===== src/rtl/idle_detect_multi.sv =====
// rtl/idle_detect_multi.sv - multi-lane idle detector with hysteresis and link FSM
module idle_detect_multi #(
    parameter int                LANES     = 4,
    parameter int                WIDTH     = 8,
    parameter logic [WIDTH-1:0]  IDLE_SYM  = WIDTH'(8'h7C),
    parameter int                ENTER_CNT = 4,
    parameter int                EXIT_CNT  = 2
) (
    input  logic                   clk_4f,
    input  logic                   reset,
    input  logic                   active,
    input  logic [LANES-1:0]       valid_in,
    input  logic [LANES*WIDTH-1:0] data_in,
    output logic [LANES-1:0]       idle_out,
    output logic                   all_idle,
    output logic                   link_up,
    output logic [LANES-1:0]       lane_err
);

    localparam int MAX_CNT = (ENTER_CNT > EXIT_CNT) ? ENTER_CNT : EXIT_CNT;
    localparam int CW      = $clog2(MAX_CNT + 1);
    localparam logic [CW-1:0] ENTER_LAST = CW'(ENTER_CNT - 1);
    localparam logic [CW-1:0] EXIT_LAST  = CW'(EXIT_CNT - 1);
    localparam logic [CW-1:0] CNT_ONE    = CW'(1);

    typedef enum logic [1:0] {
        LINK_DOWN  = 2'd0,
        LINK_TRAIN = 2'd1,
        LINK_UP    = 2'd2
    } link_state_t;

    link_state_t state, state_nxt;

    logic [LANES-1:0] lane_act;
    logic [LANES-1:0] lane_act_nxt;
    logic [LANES-1:0] is_idle_sym;
    logic [LANES-1:0] data_qual;
    logic [LANES-1:0] idle_qual;
    logic [LANES-1:0] natural_drop;
    logic [CW-1:0]    cnt     [LANES];
    logic [CW-1:0]    cnt_nxt [LANES];
    logic             any_act_nxt;
    logic             all_act_nxt;

    for (genvar g = 0; g < LANES; g++) begin : g_lane_class
        assign is_idle_sym[g] = (data_in[g*WIDTH +: WIDTH] == IDLE_SYM);
    end

    assign data_qual = {LANES{active}} & valid_in & ~is_idle_sym;
    assign idle_qual = ~valid_in | is_idle_sym;

    // Per-lane hysteresis: one shared counter counts toward whichever transition applies.
    always_comb begin
        lane_act_nxt = lane_act;
        natural_drop = '0;
        for (int i = 0; i < LANES; i++) begin
            cnt_nxt[i] = cnt[i];
            if (lane_act[i]) begin
                if (!active) begin
                    lane_act_nxt[i] = 1'b0;
                    cnt_nxt[i]      = '0;
                end else if (idle_qual[i]) begin
                    if (cnt[i] == ENTER_LAST) begin
                        lane_act_nxt[i] = 1'b0;
                        cnt_nxt[i]      = '0;
                        natural_drop[i] = 1'b1;
                    end else begin
                        cnt_nxt[i] = cnt[i] + CNT_ONE;
                    end
                end else begin
                    cnt_nxt[i] = '0;
                end
            end else begin
                if (data_qual[i]) begin
                    if (cnt[i] == EXIT_LAST) begin
                        lane_act_nxt[i] = 1'b1;
                        cnt_nxt[i]      = '0;
                    end else begin
                        cnt_nxt[i] = cnt[i] + CNT_ONE;
                    end
                end else begin
                    cnt_nxt[i] = '0;
                end
            end
        end
    end

    assign any_act_nxt = |lane_act_nxt;
    assign all_act_nxt = &lane_act_nxt;

    always_ff @(posedge clk_4f) begin
        if (reset) begin
            state <= LINK_DOWN;
        end else begin
            state <= state_nxt;
        end
    end

    // Link decisions look at the lane next-state so link_up tracks the last lane without lag.
    always_comb begin
        state_nxt = state;
        case (state)
            LINK_DOWN: begin
                if (all_act_nxt) begin
                    state_nxt = LINK_UP;
                end else if (any_act_nxt) begin
                    state_nxt = LINK_TRAIN;
                end
            end
            LINK_TRAIN: begin
                if (all_act_nxt) begin
                    state_nxt = LINK_UP;
                end else if (!any_act_nxt) begin
                    state_nxt = LINK_DOWN;
                end
            end
            LINK_UP: begin
                if (!active || !any_act_nxt) begin
                    state_nxt = LINK_DOWN;
                end else if (!all_act_nxt) begin
                    state_nxt = LINK_TRAIN;
                end
            end
            default: state_nxt = LINK_DOWN;
        endcase
    end

    always_comb begin
        link_up = (state == LINK_UP);
    end

    always_ff @(posedge clk_4f) begin
        if (reset) begin
            lane_act <= '0;
            all_idle <= 1'b1;
            lane_err <= '0;
            for (int i = 0; i < LANES; i++) begin
                cnt[i] <= '0;
            end
        end else begin
            lane_act <= lane_act_nxt;
            all_idle <= ~any_act_nxt;
            if (state == LINK_UP) begin
                lane_err <= lane_err | natural_drop;
            end
            for (int i = 0; i < LANES; i++) begin
                cnt[i] <= cnt_nxt[i];
            end
        end
    end

    assign idle_out = ~lane_act;

endmodule


===== config.mk =====
export PLATFORM = asap7
export DESIGN_NAME = idle_detect_multi
export DESIGN_NICKNAME = d
export VERILOG_FILES = /design/src/rtl/idle_detect_multi.sv
export SDC_FILE = /design/constraint.sdc
export NUM_CORES = 1
export LEC_CHECK = 0
export BUFFER_PORTS_ARGS = -buffer_cell BUFx4_ASAP7_75t_R
export CAP_MARGIN = 20
export CORE_ASPECT_RATIO = 0.9
export CORE_MARGIN = 1
export CORE_UTILIZATION = 40
export CORNER = TC
export CTS_BUF_LIST = BUFx2_ASAP7_75t_R BUFx4_ASAP7_75t_R BUFx8_ASAP7_75t_R
export DETAILED_ROUTE_END_ITERATION = 16
export HOLD_SLACK_MARGIN = 2.0
export PLACE_DENSITY = 0.78
export SETUP_SLACK_MARGIN = 2.0
export SYNTH_ARGS = -nofsm -noshare
export SYNTH_HDL_FRONTEND = slang
export SYNTH_SLANG_ARGS = --single-unit
export TNS_END_PERCENT = 10

===== constraint.sdc =====
# times in ps, capacitances in fF
create_clock -name clk_4f -period 375 [get_ports clk_4f]
set_clock_uncertainty 15 [all_clocks]
set_input_delay 18.75 -clock clk_4f [delete_from_list [all_inputs] [get_ports clk_4f]]
set_output_delay 18.75 -clock clk_4f [all_outputs]
set_load 0.5 [all_outputs]

# Word-level counts from Yosys, hierarchy flattened

Memory sizes are Yosys's and may differ from the RTL's.
Cells that the tools add are included.
W data, S select, Z words.

Muxes and demuxes: 78
Reductions and logical operators: 7
Bitwise logic cells: 12
Eq/ne operators: 17
$add $sub $neg: 4

Operators with widths:

| kind                  | count |
|---|---|
| $mux W3               | 28 |
| $mux W1               | 43 |
| $eq A8 B7 Y1 const B  | 4 |
| $add A3 B1 Y3 const B | 4 |
| $eq A3 B1 Y1 const B  | 4 |
| $eq A3 B2 Y1 const B  | 4 |
| $mux W2               | 6 |
| $not A4 Y4            | 3 |
| $and A4 B4 Y4         | 2 |
| $or A4 B4 Y4          | 2 |
| $ne A3 B3 Y1 const B  | 2 |
| $pmux W2 S3           | 1 |
| $or A1 B1 Y1          | 4 |
| $reduce_and A4 Y1     | 1 |
| $reduce_or A4 Y1      | 1 |
| $ne A3 B2 Y1 const B  | 1 |
| $reduce_and A3 Y1     | 1 |
| $eq A2 B1 Y1 const B  | 1 |
| $eq A2 B2 Y1 const B  | 1 |
| $logic_not A1 Y1      | 2 |
| $logic_not A2 Y1      | 1 |
| $logic_or A1 B1 Y1    | 1 |
| $not A1 Y1            | 1 |

Logic and storage cells: 123
Register bits: 11
Output and inout bits: 10
RAM bits: 12
Input port bits: 39
Memories kept: 1

Memories:

| memory | depth | width | rd ports | clocked after memory_dff | wr ports | line | RTL |
|---|---|---|---|---|---|---|---|
| cnt    | 4     | 3     | 4        | 0                        | 4        | 40   | `logic [CW-1:0] cnt [LANES];` |

# Longest topological paths before layout

Gate-level depths: netlist of run 1.

Depth in word-level cells: 10
Gate-level depth with buffers: 6
Gate-level depth less buffers: 6

# Worst setup path before layout of run 1

Ideal clock, no wire load.

Path kind: register to register
Start point: mem cnt[3][0] in the netlist's numbering
End point: reg state[0]
Required time: 353.2 ps
Data arrival time: 231.9 ps
Stages on the path, launching flop included: 7
Period minus slack after synthesis: 253.7 ps
Slack: 121.3 ps
Path buffers: 0
Setup time: 6.8 ps
Path through: DFFHQNx1 NOR2x2 NAND2x2 AND3x4 AOI21x1 OR4x1 OA211x2

RTL lines:

| item                   | line | RTL |
|---|---|---|
| start: declaration     | 40   |  |
| end signal: assignment | 95   | `state <= state_nxt;` |
| end: declaration       | 32   | `link_state_t state, state_nxt;` |

==> out/metrics.cfg, run 1 <==
[clock_tree]
cts_setup_buffers = 0
cts_repair_resize_count = 0
cts.sinks = 23
cts_buffer_depth = 2
clk_latency_ps = 49
clk_pin_slew_worst_paths_ps = 38
cts_tree = built
htreeDepth = 1
cts_buffers = 3
cts_root_buffer = BUFx2

[cells_and_area]
num_antenna_cells = 0
drive_gt1_frac = 0.444
nets = 245
n_fill_cell = 237
syn_to_final_growth_pct = 35.6

[synthesis]
yosysWarningCount = 1
ys_async_sr_fraction = 0
synth_common_cells = INVx1, DFFHQNx1, NOR2x1, OA21x2, AND3x1
synth_top_area_share = 0.361
synthSimpleGateAreaFrac = 0.346
synthFlopType = DFFHQNx1
synth-adder-area-share = 0
synth_most_common_cell = INVx1
yosysTopAreaCell = DFFHQNx1
syn_avg_cell_area_um2 = 0.122
yosys_register_bits = 23
syn-num-nets = 191
synthTopCellsByArea = DFFHQNx1, OA21x2, INVx1, NOR2x1, AND3x1
synth_area_um2 = 18.6
synth-compound-area-share = 0.181
seq_area_frac_synth = 0.361
synthDistinctLibCells = 26
synth_comb_area_leader = simple AND/OR/NAND/NOR gates
syn_inst = 152
synth-xor-area-share = 0.0346

[power]
power_mw = 0.131
irDropWorstVdd_uv = 2070
p_leak_nw = 23.6
p_per_area_mw_per_mm2 = 5220

[critical_path]
worstPathRequired_ps = 409
critPathKind = reg -> reg
reg2reg_depth = 6
cp-end-kind = flip-flop
cp-start-kind = flip-flop
rr_startpoint = cnt[2][0]
path_max_fanout = 5
cp.arrival_ps = 298
r2r_slack_ps = 111
r2r_end = state[0]

[sta]
setup_viol = 0
slew-limit-headroom = 0.813
fin_hold_ws_ps = 5.94
hold_viol_final = 0
min_period_ps = 264
grt_setup_unrepaired = false
tns_ps = 0
tightest_slew_ps = 60.0
setup_ws_ps = 111
fin_crit_sh = 0.704
fmax_ghz = 3.79
maxSlewViolCount = 0

[drt]
dr_total_vias = 1385
wl_m3_um = 130
via_per_inst = 5.52
first_pass_iters = 2
post-route-drc-count = 0
routed_wl_um = 340
m2_length_um = 150
drt_iter0_markers = 13
m4_length_um = 36
wl_per_cell_um = 1.35
ant_nets = 0
top_layer_used = M5

[floorplanning]
die_area_um2 = 77.7
die_w_um = 9.18
core_area_um2 = 44.3
pin_count = 49
die_h_um = 8.46
initial_core_util = 0.419
num_rows = 23

[run_status]
status = completed

[flow_run]
maxCapViolations = 0

[hold_path]
worst_hold_path.endpoint = lane_act[2]
hp-start = valid_in[2]
hold_class = in -> reg
min_path_cells = 4

[placed_design]
gp_congestion = 0.485
numPortBuffers = 48
dp_hpwl_um = 277
place_ws_ps = 115

[global_route]
gr-usage-all-layers = 0.0589
gr-total-overflow = 0
grt_pass1_wl_um = 586
grt_max_degree = 15
grt_pass1_vias = 1334

==> power by group <==
group / switching, mW / internal [mW] / total [mW]
sequential: 0.00151 / 0.0735 / 0.0750
combinational: 0.00874 / 0.0154 / 0.0241
clock: 0.0213 / 0.0109 / 0.0322
==> sequential cells by signal, indices dropped and copies added, names as in the netlist <==
| register | cells |
|---|---|
| state | 2 |
| cnt | 12 |
| all_idle | 1 |
| lane_act | 4 |
| lane_err | 4 |
==> worst max-delay path: stages, from the launching register on <==
cell and delay (ps):
DFFHQNx1 78, NOR2x2 24, NAND2x1 18, AND3x1 29
AOI21x1 16, OR4x1 43, OA211x2 40
==> cell type report <==
type / count / area, um2 / share of cell area
Clock buffer: 4 / 0.292 / 0.0116
Inverter: 29 / 1.28 / 0.0510
Multi-Input combinational cell: 98 / 10.4 / 0.414
Sequential cell: 23 / 6.71 / 0.267
Tap cell: 46 / 1.34 / 0.0533
Timing Repair Buffer: 51 / 5.12 / 0.203
==> cells in the final DEF, fill, tap and decap left out, drive strengths merged, types with 3 or more instances in the layout <==
cell type / count
NOR2: 17
NAND2: 6
AND5: 3
DFFHQN: 23
OR4: 7
AND3: 13
AOI21: 7
OR3: 3
BUF: 55
AND4: 6
OA21: 13
XNOR2: 4
AND2: 8
AOI211: 3
INV: 29
==> per-layer routing <==
layer  GRT usage  vias to the layer above
M1             -                      619
M2         0.140                      653
M3        0.0977                       86
M4        0.0285                       27
M5        0.0225                        0
M6             0                        0
M7             0                        -
==> metrics by stage <==
stage           util  instances  area, um2
3_5_place_dp   0.557        244       24.7
2_1_floorplan      -        152       18.6
3_3_place_gp   0.557        244       24.7
5_1_grt        0.569        251       25.2
6_report       0.569        251       25.2
4_1_cts        0.569        251       25.2
==> what timing repair did <==
action | 4_1_cts | 5_1_grt
endpoints found under the hold margin | 9 | 0
hold buffers | 3 | 0
setup endpoints to repair | 0 | 0
==> cell families (layout without fill, tap and decap cells) <==
| kind of cell | Yosys count | after routing |
|---|---|---|
| flops | 23 | 23 |
| buf+inv | 31 | 84 |
| compound gates | 29 | 29 |
| simple gates | 65 | 65 |
| xor+xnor | 4 | 4 |
==> worst max-delay path by stage <==
stage	from	to	slack, ps	cells after the start
final	cnt[2][0]	state[0]	111	6
after global routing	cnt[2][0]	state[0]	101	6
after floorplan	cnt[3][0]	state[0]	121	6
after global placement	cnt[3][0]	state[0]	117	6
after detailed placement	cnt[3][0]	state[0]	115	6
after CTS	cnt[2][0]	state[0]	111	6
No activity file was read; power rests on OpenSTA's default activity.
==> inputs of run 2 (changes only) <==
==> constraint.sdc (replaced) <==
# times in ps, capacitances in fF
create_clock -name clk_4f -period 260 [get_ports clk_4f]
set_clock_uncertainty 15 [all_clocks]
set_input_delay 13 -clock clk_4f [delete_from_list [all_inputs] [get_ports clk_4f]]
set_output_delay 13 -clock clk_4f [all_outputs]
set_load 0.5 [all_outputs]
==> run 2 against run 1 <==
Compared with the run above: register-to-register slack got worse by 100 ps; utilization rose by 2.9 points; critical path type unchanged; critical path depth did not move; clock power rose by 44%; flip-flop and latch count did not move; critical endpoint unchanged.
==> out/metrics.cfg, run 2 (synthesized netlist as in run 1, its figures left out) <==
[critical_path]
cp.arrival_ps = 285  ; was 298 ps
cp_slowest_stage_delay_ps = 71  ; was 78 ps
critPathBufInv = 0  ; unchanged
cpMaxStageDelayCell = DFFHQNx1  ; unchanged
path_max_fanout = 3  ; was 5
crit_chain = NOR2x2 -> NAND2x2 -> AND3x4 -> AOI21x1 -> OR4x1 -> OA211x2  ; was NOR2x2 -> NAND2x1 -> AND3x1 -> AOI21x1 -> OR4x1 -> OA211x2
cp-start-kind = flip-flop  ; unchanged
worstPathRequired_ps = 293  ; was 409 ps
cp-end-kind = flip-flop  ; unchanged
critPathKind = reg -> reg  ; unchanged
cp_top_family = simple AND/OR/NAND/NOR gates  ; unchanged

[sta]
grt_setup_unrepaired = false  ; unchanged
tns_ps = 0  ; unchanged
fmax_ghz = 3.97  ; was 3.79 GHz
maxSlewViolCount = 0  ; unchanged
hold_viol_final = 0  ; unchanged
setup_viol = 0  ; unchanged
min_period_ps = 252  ; was 264 ps
tightest_slew_ps = 52.1  ; was 60.0 ps
fin_crit_sh = 0.969  ; was 0.704
slew-limit-headroom = 0.837  ; was 0.813

[drt]
drt_iter0_markers = 21  ; was 13
first_pass_iters = 4  ; was 2
post-route-drc-count = 0  ; unchanged
routed_wl_um = 369  ; was 340 um
dr_total_vias = 1511  ; was 1385
via_per_inst = 5.68  ; was 5.52
wl_per_cell_um = 1.39  ; was 1.35 um
ant_nets = 0  ; unchanged

[clock_tree]
htreeDepth = 1  ; unchanged
cts_buffer_depth = 2  ; unchanged
clk_pin_slew_worst_paths_ps = 38  ; about the same
cts_root_buffer = BUFx2  ; unchanged
cts_buffers = 3  ; unchanged
cts_tree = built  ; unchanged
cts.sinks = 23  ; unchanged
clk_latency_ps = 48  ; was 49 ps

[global_route]
gr-usage-m2 = 0.133  ; was 0.140
gr-total-overflow = 0  ; unchanged
grt_pass1_vias = 1576  ; was 1334
use_m3 = 0.124  ; was 0.0977
grt-busiest-layer = M2  ; unchanged
grt_util_m4 = 0.0239  ; was 0.0285
grt_pass1_wl_um = 637  ; was 586 um
gr-usage-all-layers = 0.0633  ; was 0.0589
grt_max_degree = 15  ; unchanged

[cells_and_area]
largest_reg_flops = 12  ; unchanged
final_cell_mix = BUFx4, INVx1, DFFHQNx1  ; unchanged
seqCellArea_um2 = 6.71  ; unchanged
num_antenna_cells = 0  ; unchanged
syn_to_final_growth_pct = 42.4  ; was 35.6%
reg.largest.list = cnt (12), lane_act (4), lane_err (4)  ; unchanged
n_fill_cell = 245  ; was 237
layout_commonest_cell = BUFx4  ; unchanged
drive_gt1_frac = 0.482  ; was 0.444
nets = 260  ; was 245
top_register = cnt  ; unchanged
multi_input_area_um2 = 10.4  ; unchanged

[placed_design]
numPortBuffers = 48  ; unchanged
dp_hpwl_um = 310  ; was 277 um
gp_congestion = 0.481  ; was 0.485

[floorplanning]
die_area_um2 = 77.7  ; unchanged
num_rows = 23  ; unchanged
initial_core_util = 0.419  ; unchanged
die_h_um = 8.46  ; unchanged
pin_count = 49  ; unchanged
die_w_um = 9.18  ; unchanged
core_area_um2 = 44.3  ; unchanged

[flow_run]
maxCapViolations = 0  ; unchanged

[power]
p_per_area_mw_per_mm2 = 7270  ; was 5220 mW/mm2
p_leak_nw = 26.1  ; was 23.6 nW
irDropWorstVdd_uv = 3240  ; was 2070 uV
power_mw = 0.192  ; was 0.131 mW

[run_status]
status = completed  ; unchanged

[hold_path]
hold_class = in -> reg  ; unchanged

[run 2: changes by cell type in the layout (fill, tap and decap cells not counted)]
cell,delta
BUFx2,+3
BUFx3,+12
[run 2: path summary, 6_finish.rpt]
path	startpoint	end	slack, ps	cells after the start
setup / recovery	cnt[3][0]	state[0]	8	6
hold / removal	active	lane_act[2]	4	4
setup reg to reg	cnt[3][0]	state[0]	8	6
hold reg to reg	lane_err[2]	lane_err[2]	37	1
[run 2: metal layers]
metal | wire length (um) | vias up
M1 | - | 649
M2 | 146 | 750
M3 | 164 | 85
M4 | 33 | 27
M5 | 24 | 0
M6 | 0 | 0
M7 | 0 | -
[run 2: repair_timing]
| action | in CTS | in global routing |
|---|---|---|
| resized for setup | 0 | 0 |
| setup buffers | 0 | 2 |
| endpoints found under the setup margin | 0 | 1 |
| endpoints found under the hold margin | 9 | 0 |
| hold buffers | 6 | 0 |
[run 2: worst min-delay path: cells and delay by family]
family / cells / cell delay (ps)
buf+inv: 1 / 30
compound gates: 1 / 12
simple gates: 2 / 31
[run 2: per-stage QoR]
| step | cells | setup slack [ps] | utilization | hold slack, ps | instance area [um2] |
|---|---|---|---|---|---|
| floorplan | 152 | 6.29 | - | 21.3 | 18.6 |
| detailed placement | 254 | 9.12 | 0.577 | 28.0 | 25.5 |
| CTS | 264 | 3.77 | 0.593 | 4.37 | 26.3 |
| finish | 266 | 8.07 | 0.597 | 4.23 | 26.4 |
| global placement | 254 | 13.6 | 0.577 | 27.9 | 25.5 |
| global route | 266 | 2.36 | 0.597 | 4.44 | 26.4 |
[run 2: final cells by class]
| class | instances | share of cell area |
|---|---|---|
| inverters | 29 | 0.0485 |
| flip-flops and latches | 23 | 0.254 |
| clock buffers | 4 | 0.0110 |
| multi-input cells | 98 | 0.394 |
| repair buffers | 66 | 0.242 |
| well taps | 46 | 0.0507 |
[run 2: where the power goes]
part / switching [mW] / internal, mW
clock network: 0.0308 / 0.0158
registers: 0.00160 / 0.106
logic: 0.0140 / 0.0241
==> inputs of run 3 (changes only) <==
--- a/config.mk
+++ b/config.mk
@@ -5,6 +5,7 @@
 export SDC_FILE = /design/constraint.sdc
 export NUM_CORES = 1
 export LEC_CHECK = 0
+export ABC_AREA = 1
 export BUFFER_PORTS_ARGS = -buffer_cell BUFx4_ASAP7_75t_R
 export CAP_MARGIN = 20
 export CORE_ASPECT_RATIO = 0.9
@@ -14,7 +15,8 @@
 export CTS_BUF_LIST = BUFx2_ASAP7_75t_R BUFx4_ASAP7_75t_R BUFx8_ASAP7_75t_R
 export DETAILED_ROUTE_END_ITERATION = 16
 export HOLD_SLACK_MARGIN = 2.0
-export PLACE_DENSITY = 0.78
+export PLACE_DENSITY = 0.77
+export REMOVE_ABC_BUFFERS = 1
 export SETUP_SLACK_MARGIN = 2.0
 export SYNTH_ARGS = -nofsm -noshare
 export SYNTH_HDL_FRONTEND = slang
--- a/constraint.sdc
+++ b/constraint.sdc
@@ -3,4 +3,4 @@
 set_clock_uncertainty 15 [all_clocks]
 set_input_delay 13 -clock clk_4f [delete_from_list [all_inputs] [get_ports clk_4f]]
 set_output_delay 13 -clock clk_4f [all_outputs]
-set_load 0.5 [all_outputs]
+set_load 10 [all_outputs]
==> run 3 against run 2 <==
Compared with the run above: first-iteration DRC count grew 4.8%; sequential power about the same; wire length is 4.1% lower; critical endpoint unchanged; largest power group unchanged; synthesized cell count rose by 22%; die area increased by 11%; clock-buffer cell count stayed put; largest cell class unchanged; global-route usage fell by 0.75 points; final cell count increased by 11%.
==> out/metrics.cfg, run 3 <==
[run_status]
status = completed  ; unchanged

[global_route]
grt_pass1_vias = 1598  ; was 1576
gr-usage-all-layers = 0.0558  ; was 0.0633
gr-usage-m2 = 0.107  ; was 0.133
gr-total-overflow = 0  ; unchanged
grt-busiest-layer = M3  ; was M2
grt_max_degree = 13  ; was 15
use_m3 = 0.110  ; was 0.124
grt_util_m4 = 0.0305  ; was 0.0239
grt_pass1_wl_um = 612  ; was 637 um

[sta]
grt_setup_unrepaired = false  ; unchanged
tightest_slew_ps = 83.4  ; was 52.1 ps
slew-limit-headroom = 0.739  ; was 0.837
maxSlewViolCount = 0  ; unchanged
min_period_ps = 246  ; was 252 ps
fin_crit_sh = 0.945  ; was 0.969
setup_ws_ps = 14.2  ; was 8.07 ps
tns_ps = 0  ; unchanged
setup_viol = 0  ; unchanged
fmax_ghz = 4.07  ; was 3.97 GHz
hold_viol_final = 0  ; unchanged
fin_hold_ws_ps = 9.10  ; was 4.23 ps

[placed_design]
numPortBuffers = 48  ; unchanged
dp_hpwl_um = 303  ; was 310 um
gp_congestion = 0.497  ; was 0.481
place_area_um2 = 27.4  ; was 25.5 um2
place_ws_ps = 13.6  ; was 9.12 ps

[critical_path]
path_max_fanout = 3  ; unchanged
worstPathRequired_ps = 287  ; was 293 ps
cp-end-kind = flip-flop  ; unchanged
cp.arrival_ps = 273  ; was 285 ps
cp-start-kind = flip-flop  ; unchanged
r2r_slack_ps = 14  ; was 8 ps
critPathKind = reg -> reg  ; unchanged
startpoint = cnt[0][0]  ; was cnt[3][0]
rr_startpoint = cnt[0][0]  ; was cnt[3][0]

[clock_tree]
clk_latency_ps = 50  ; was 48 ps
cts_setup_buffers = 0  ; unchanged
cts_buffer_depth = 2  ; unchanged
clk_pin_slew_worst_paths_ps = 40  ; was 38 ps
cts_buffers = 3  ; unchanged
cts_tree = built  ; unchanged
cts.sinks = 23  ; unchanged
htreeDepth = 1  ; unchanged
cts_root_buffer = BUFx2  ; unchanged

[synthesis]
synth_area_um2 = 21.1  ; was 18.6 um2
ys_async_sr_fraction = 0  ; unchanged
synth_common_cells = INVx1, NOR2x1, DFFHQNx1, NAND2x1, OA21x2  ; was INVx1, DFFHQNx1, NOR2x1, OA21x2, AND3x1
synth_most_common_cell = INVx1  ; unchanged
synthTopCellsByArea = DFFHQNx1, NOR2x1, INVx1, OA21x2, NAND2x1  ; was DFFHQNx1, OA21x2, INVx1, NOR2x1, AND3x1
yosysWarningCount = 1  ; unchanged
yosys_register_bits = 23  ; unchanged
synthFlopType = DFFHQNx1  ; unchanged
syn_inst = 186  ; was 152
seq_area_frac_synth = 0.317  ; was 0.361
synthDistinctLibCells = 23  ; was 26
yosysTopAreaCell = DFFHQNx1  ; unchanged
syn_avg_cell_area_um2 = 0.114  ; was 0.122 um2
synth_top_area_share = 0.317  ; was 0.361

[power]
p_per_area_mw_per_mm2 = 7130  ; was 7270 mW/mm2
p_leak_nw = 26.0  ; was 26.1 nW
power_mw = 0.202  ; was 0.192 mW
irDropWorstVdd_uv = 1950  ; was 3240 uV

[hold_path]
hp-start = valid_in[1]  ; was active
hold_class = in -> reg  ; unchanged

[drt]
wl_per_cell_um = 1.20  ; was 1.39 um
ant_nets = 0  ; unchanged
routed_wl_um = 354  ; was 369 um
drt_iter0_markers = 22  ; was 21
first_pass_iters = 2  ; was 4
post-route-drc-count = 0  ; unchanged
via_per_inst = 5.36  ; was 5.68
dr_total_vias = 1580  ; was 1511

[cells_and_area]
final_cell_mix = BUFx4, INVx1, NOR2x1  ; was BUFx4, INVx1, DFFHQNx1
syn_to_final_growth_pct = 34.0  ; was 42.4%
fin_area_um2 = 28.3  ; was 26.4 um2
largest_reg_flops = 12  ; unchanged
reg.largest.list = cnt (12), lane_act (4), lane_err (4)  ; unchanged
layout_commonest_cell = BUFx4  ; unchanged
num_antenna_cells = 0  ; unchanged
top_register = cnt  ; unchanged
drive_gt1_frac = 0.424  ; was 0.482
nets = 285  ; was 260

[floorplanning]
initial_core_util = 0.411  ; was 0.419
die_area_um2 = 86.0  ; was 77.7 um2
num_rows = 25  ; was 23
die_h_um = 8.90  ; was 8.46 um
core_area_um2 = 51.4  ; was 44.3 um2
die_w_um = 9.66  ; was 9.18 um
pin_count = 49  ; unchanged

[flow_run]
maxCapViolations = 0  ; unchanged

[run 3: cell count changes in the layout (fill, tap and decap cells not counted), moves of 3 or more]
cell     change
NOR2x1      +15
BUFx3       -11
NAND2x1     +11
INVx1        +6
OR4x1        -6
NOR3x1       +5
OAI21x1      +5
AND2x2       +4
AND4x1       -4
XNOR2x2      -4
AND5x1       -3
AO21x1       +3
[run 3: stage by stage]
step	util	instances
CTS	0.551	295
floorplan	-	184
finish	0.551	295
global route	0.551	295
detailed placement	0.534	283
global placement	0.534	283
[run 3: layout make-up]
class | count | area [um2]
multi-input combinational | 124 | 12.6
clock buffer | 4 | 0.292
timing repair buffer | 57 | 5.57
sequential | 23 | 6.71
fill | 281 | 23.1
tap | 50 | 1.46
inverter | 37 | 1.66
[run 3: layer usage]
layer | part of all wire | up-vias | wire (um)
M2 | 0.36 | 758 | 126
M6 | 0 | 0 | 0
M5 | 0.076 | 0 | 27
M7 | 0 | - | 0
M3 | 0.47 | 89 | 165
M1 | - | 700 | -
M4 | 0.099 | 33 | 35
[run 3: kinds of logic (layout without fill, tap and decap cells)]
kind of cell	after synthesis	after routing	share of synthesized area
simple gates	86	86	0.395
buf+inv	39	98	0.0848
compound gates	36	36	0.188
flops	23	23	0.317
xor+xnor	2	2	0.0152
[run 3: worst max-delay path, stage by stage (launching register included)]
cell	delay, ps
DFFHQNx1	67
INVx1	23
AND3x1	30
NAND2x1	11
NOR3x1	20
NOR2x1	21
NAND2x1	23
OAI21x1	17
NOR2x2	11
[run 3: repair_timing]
| item | in CTS | in global routing |
|---|---|---|
| endpoints found under the setup margin | 0 | 1 |
| hold endpoints to repair | 11 | 0 |
| hold buffers | 8 | 0 |
| gates resized for setup | 0 | 1 |
[run 3: path summary, 6_finish.rpt]
kind / to / cells past startpoint
max: state[0] / 8
min: cnt[1][1] / 5
max reg2reg: state[0] / 8
min reg2reg: cnt[1][0] / 1
[run 3: where the power goes]
part / internal [mW] / switching, mW
Sequential: 0.106 / 0.00156
Combinational: 0.0258 / 0.0208
Clock: 0.0158 / 0.0319
Total: 0.148 / 0.0542
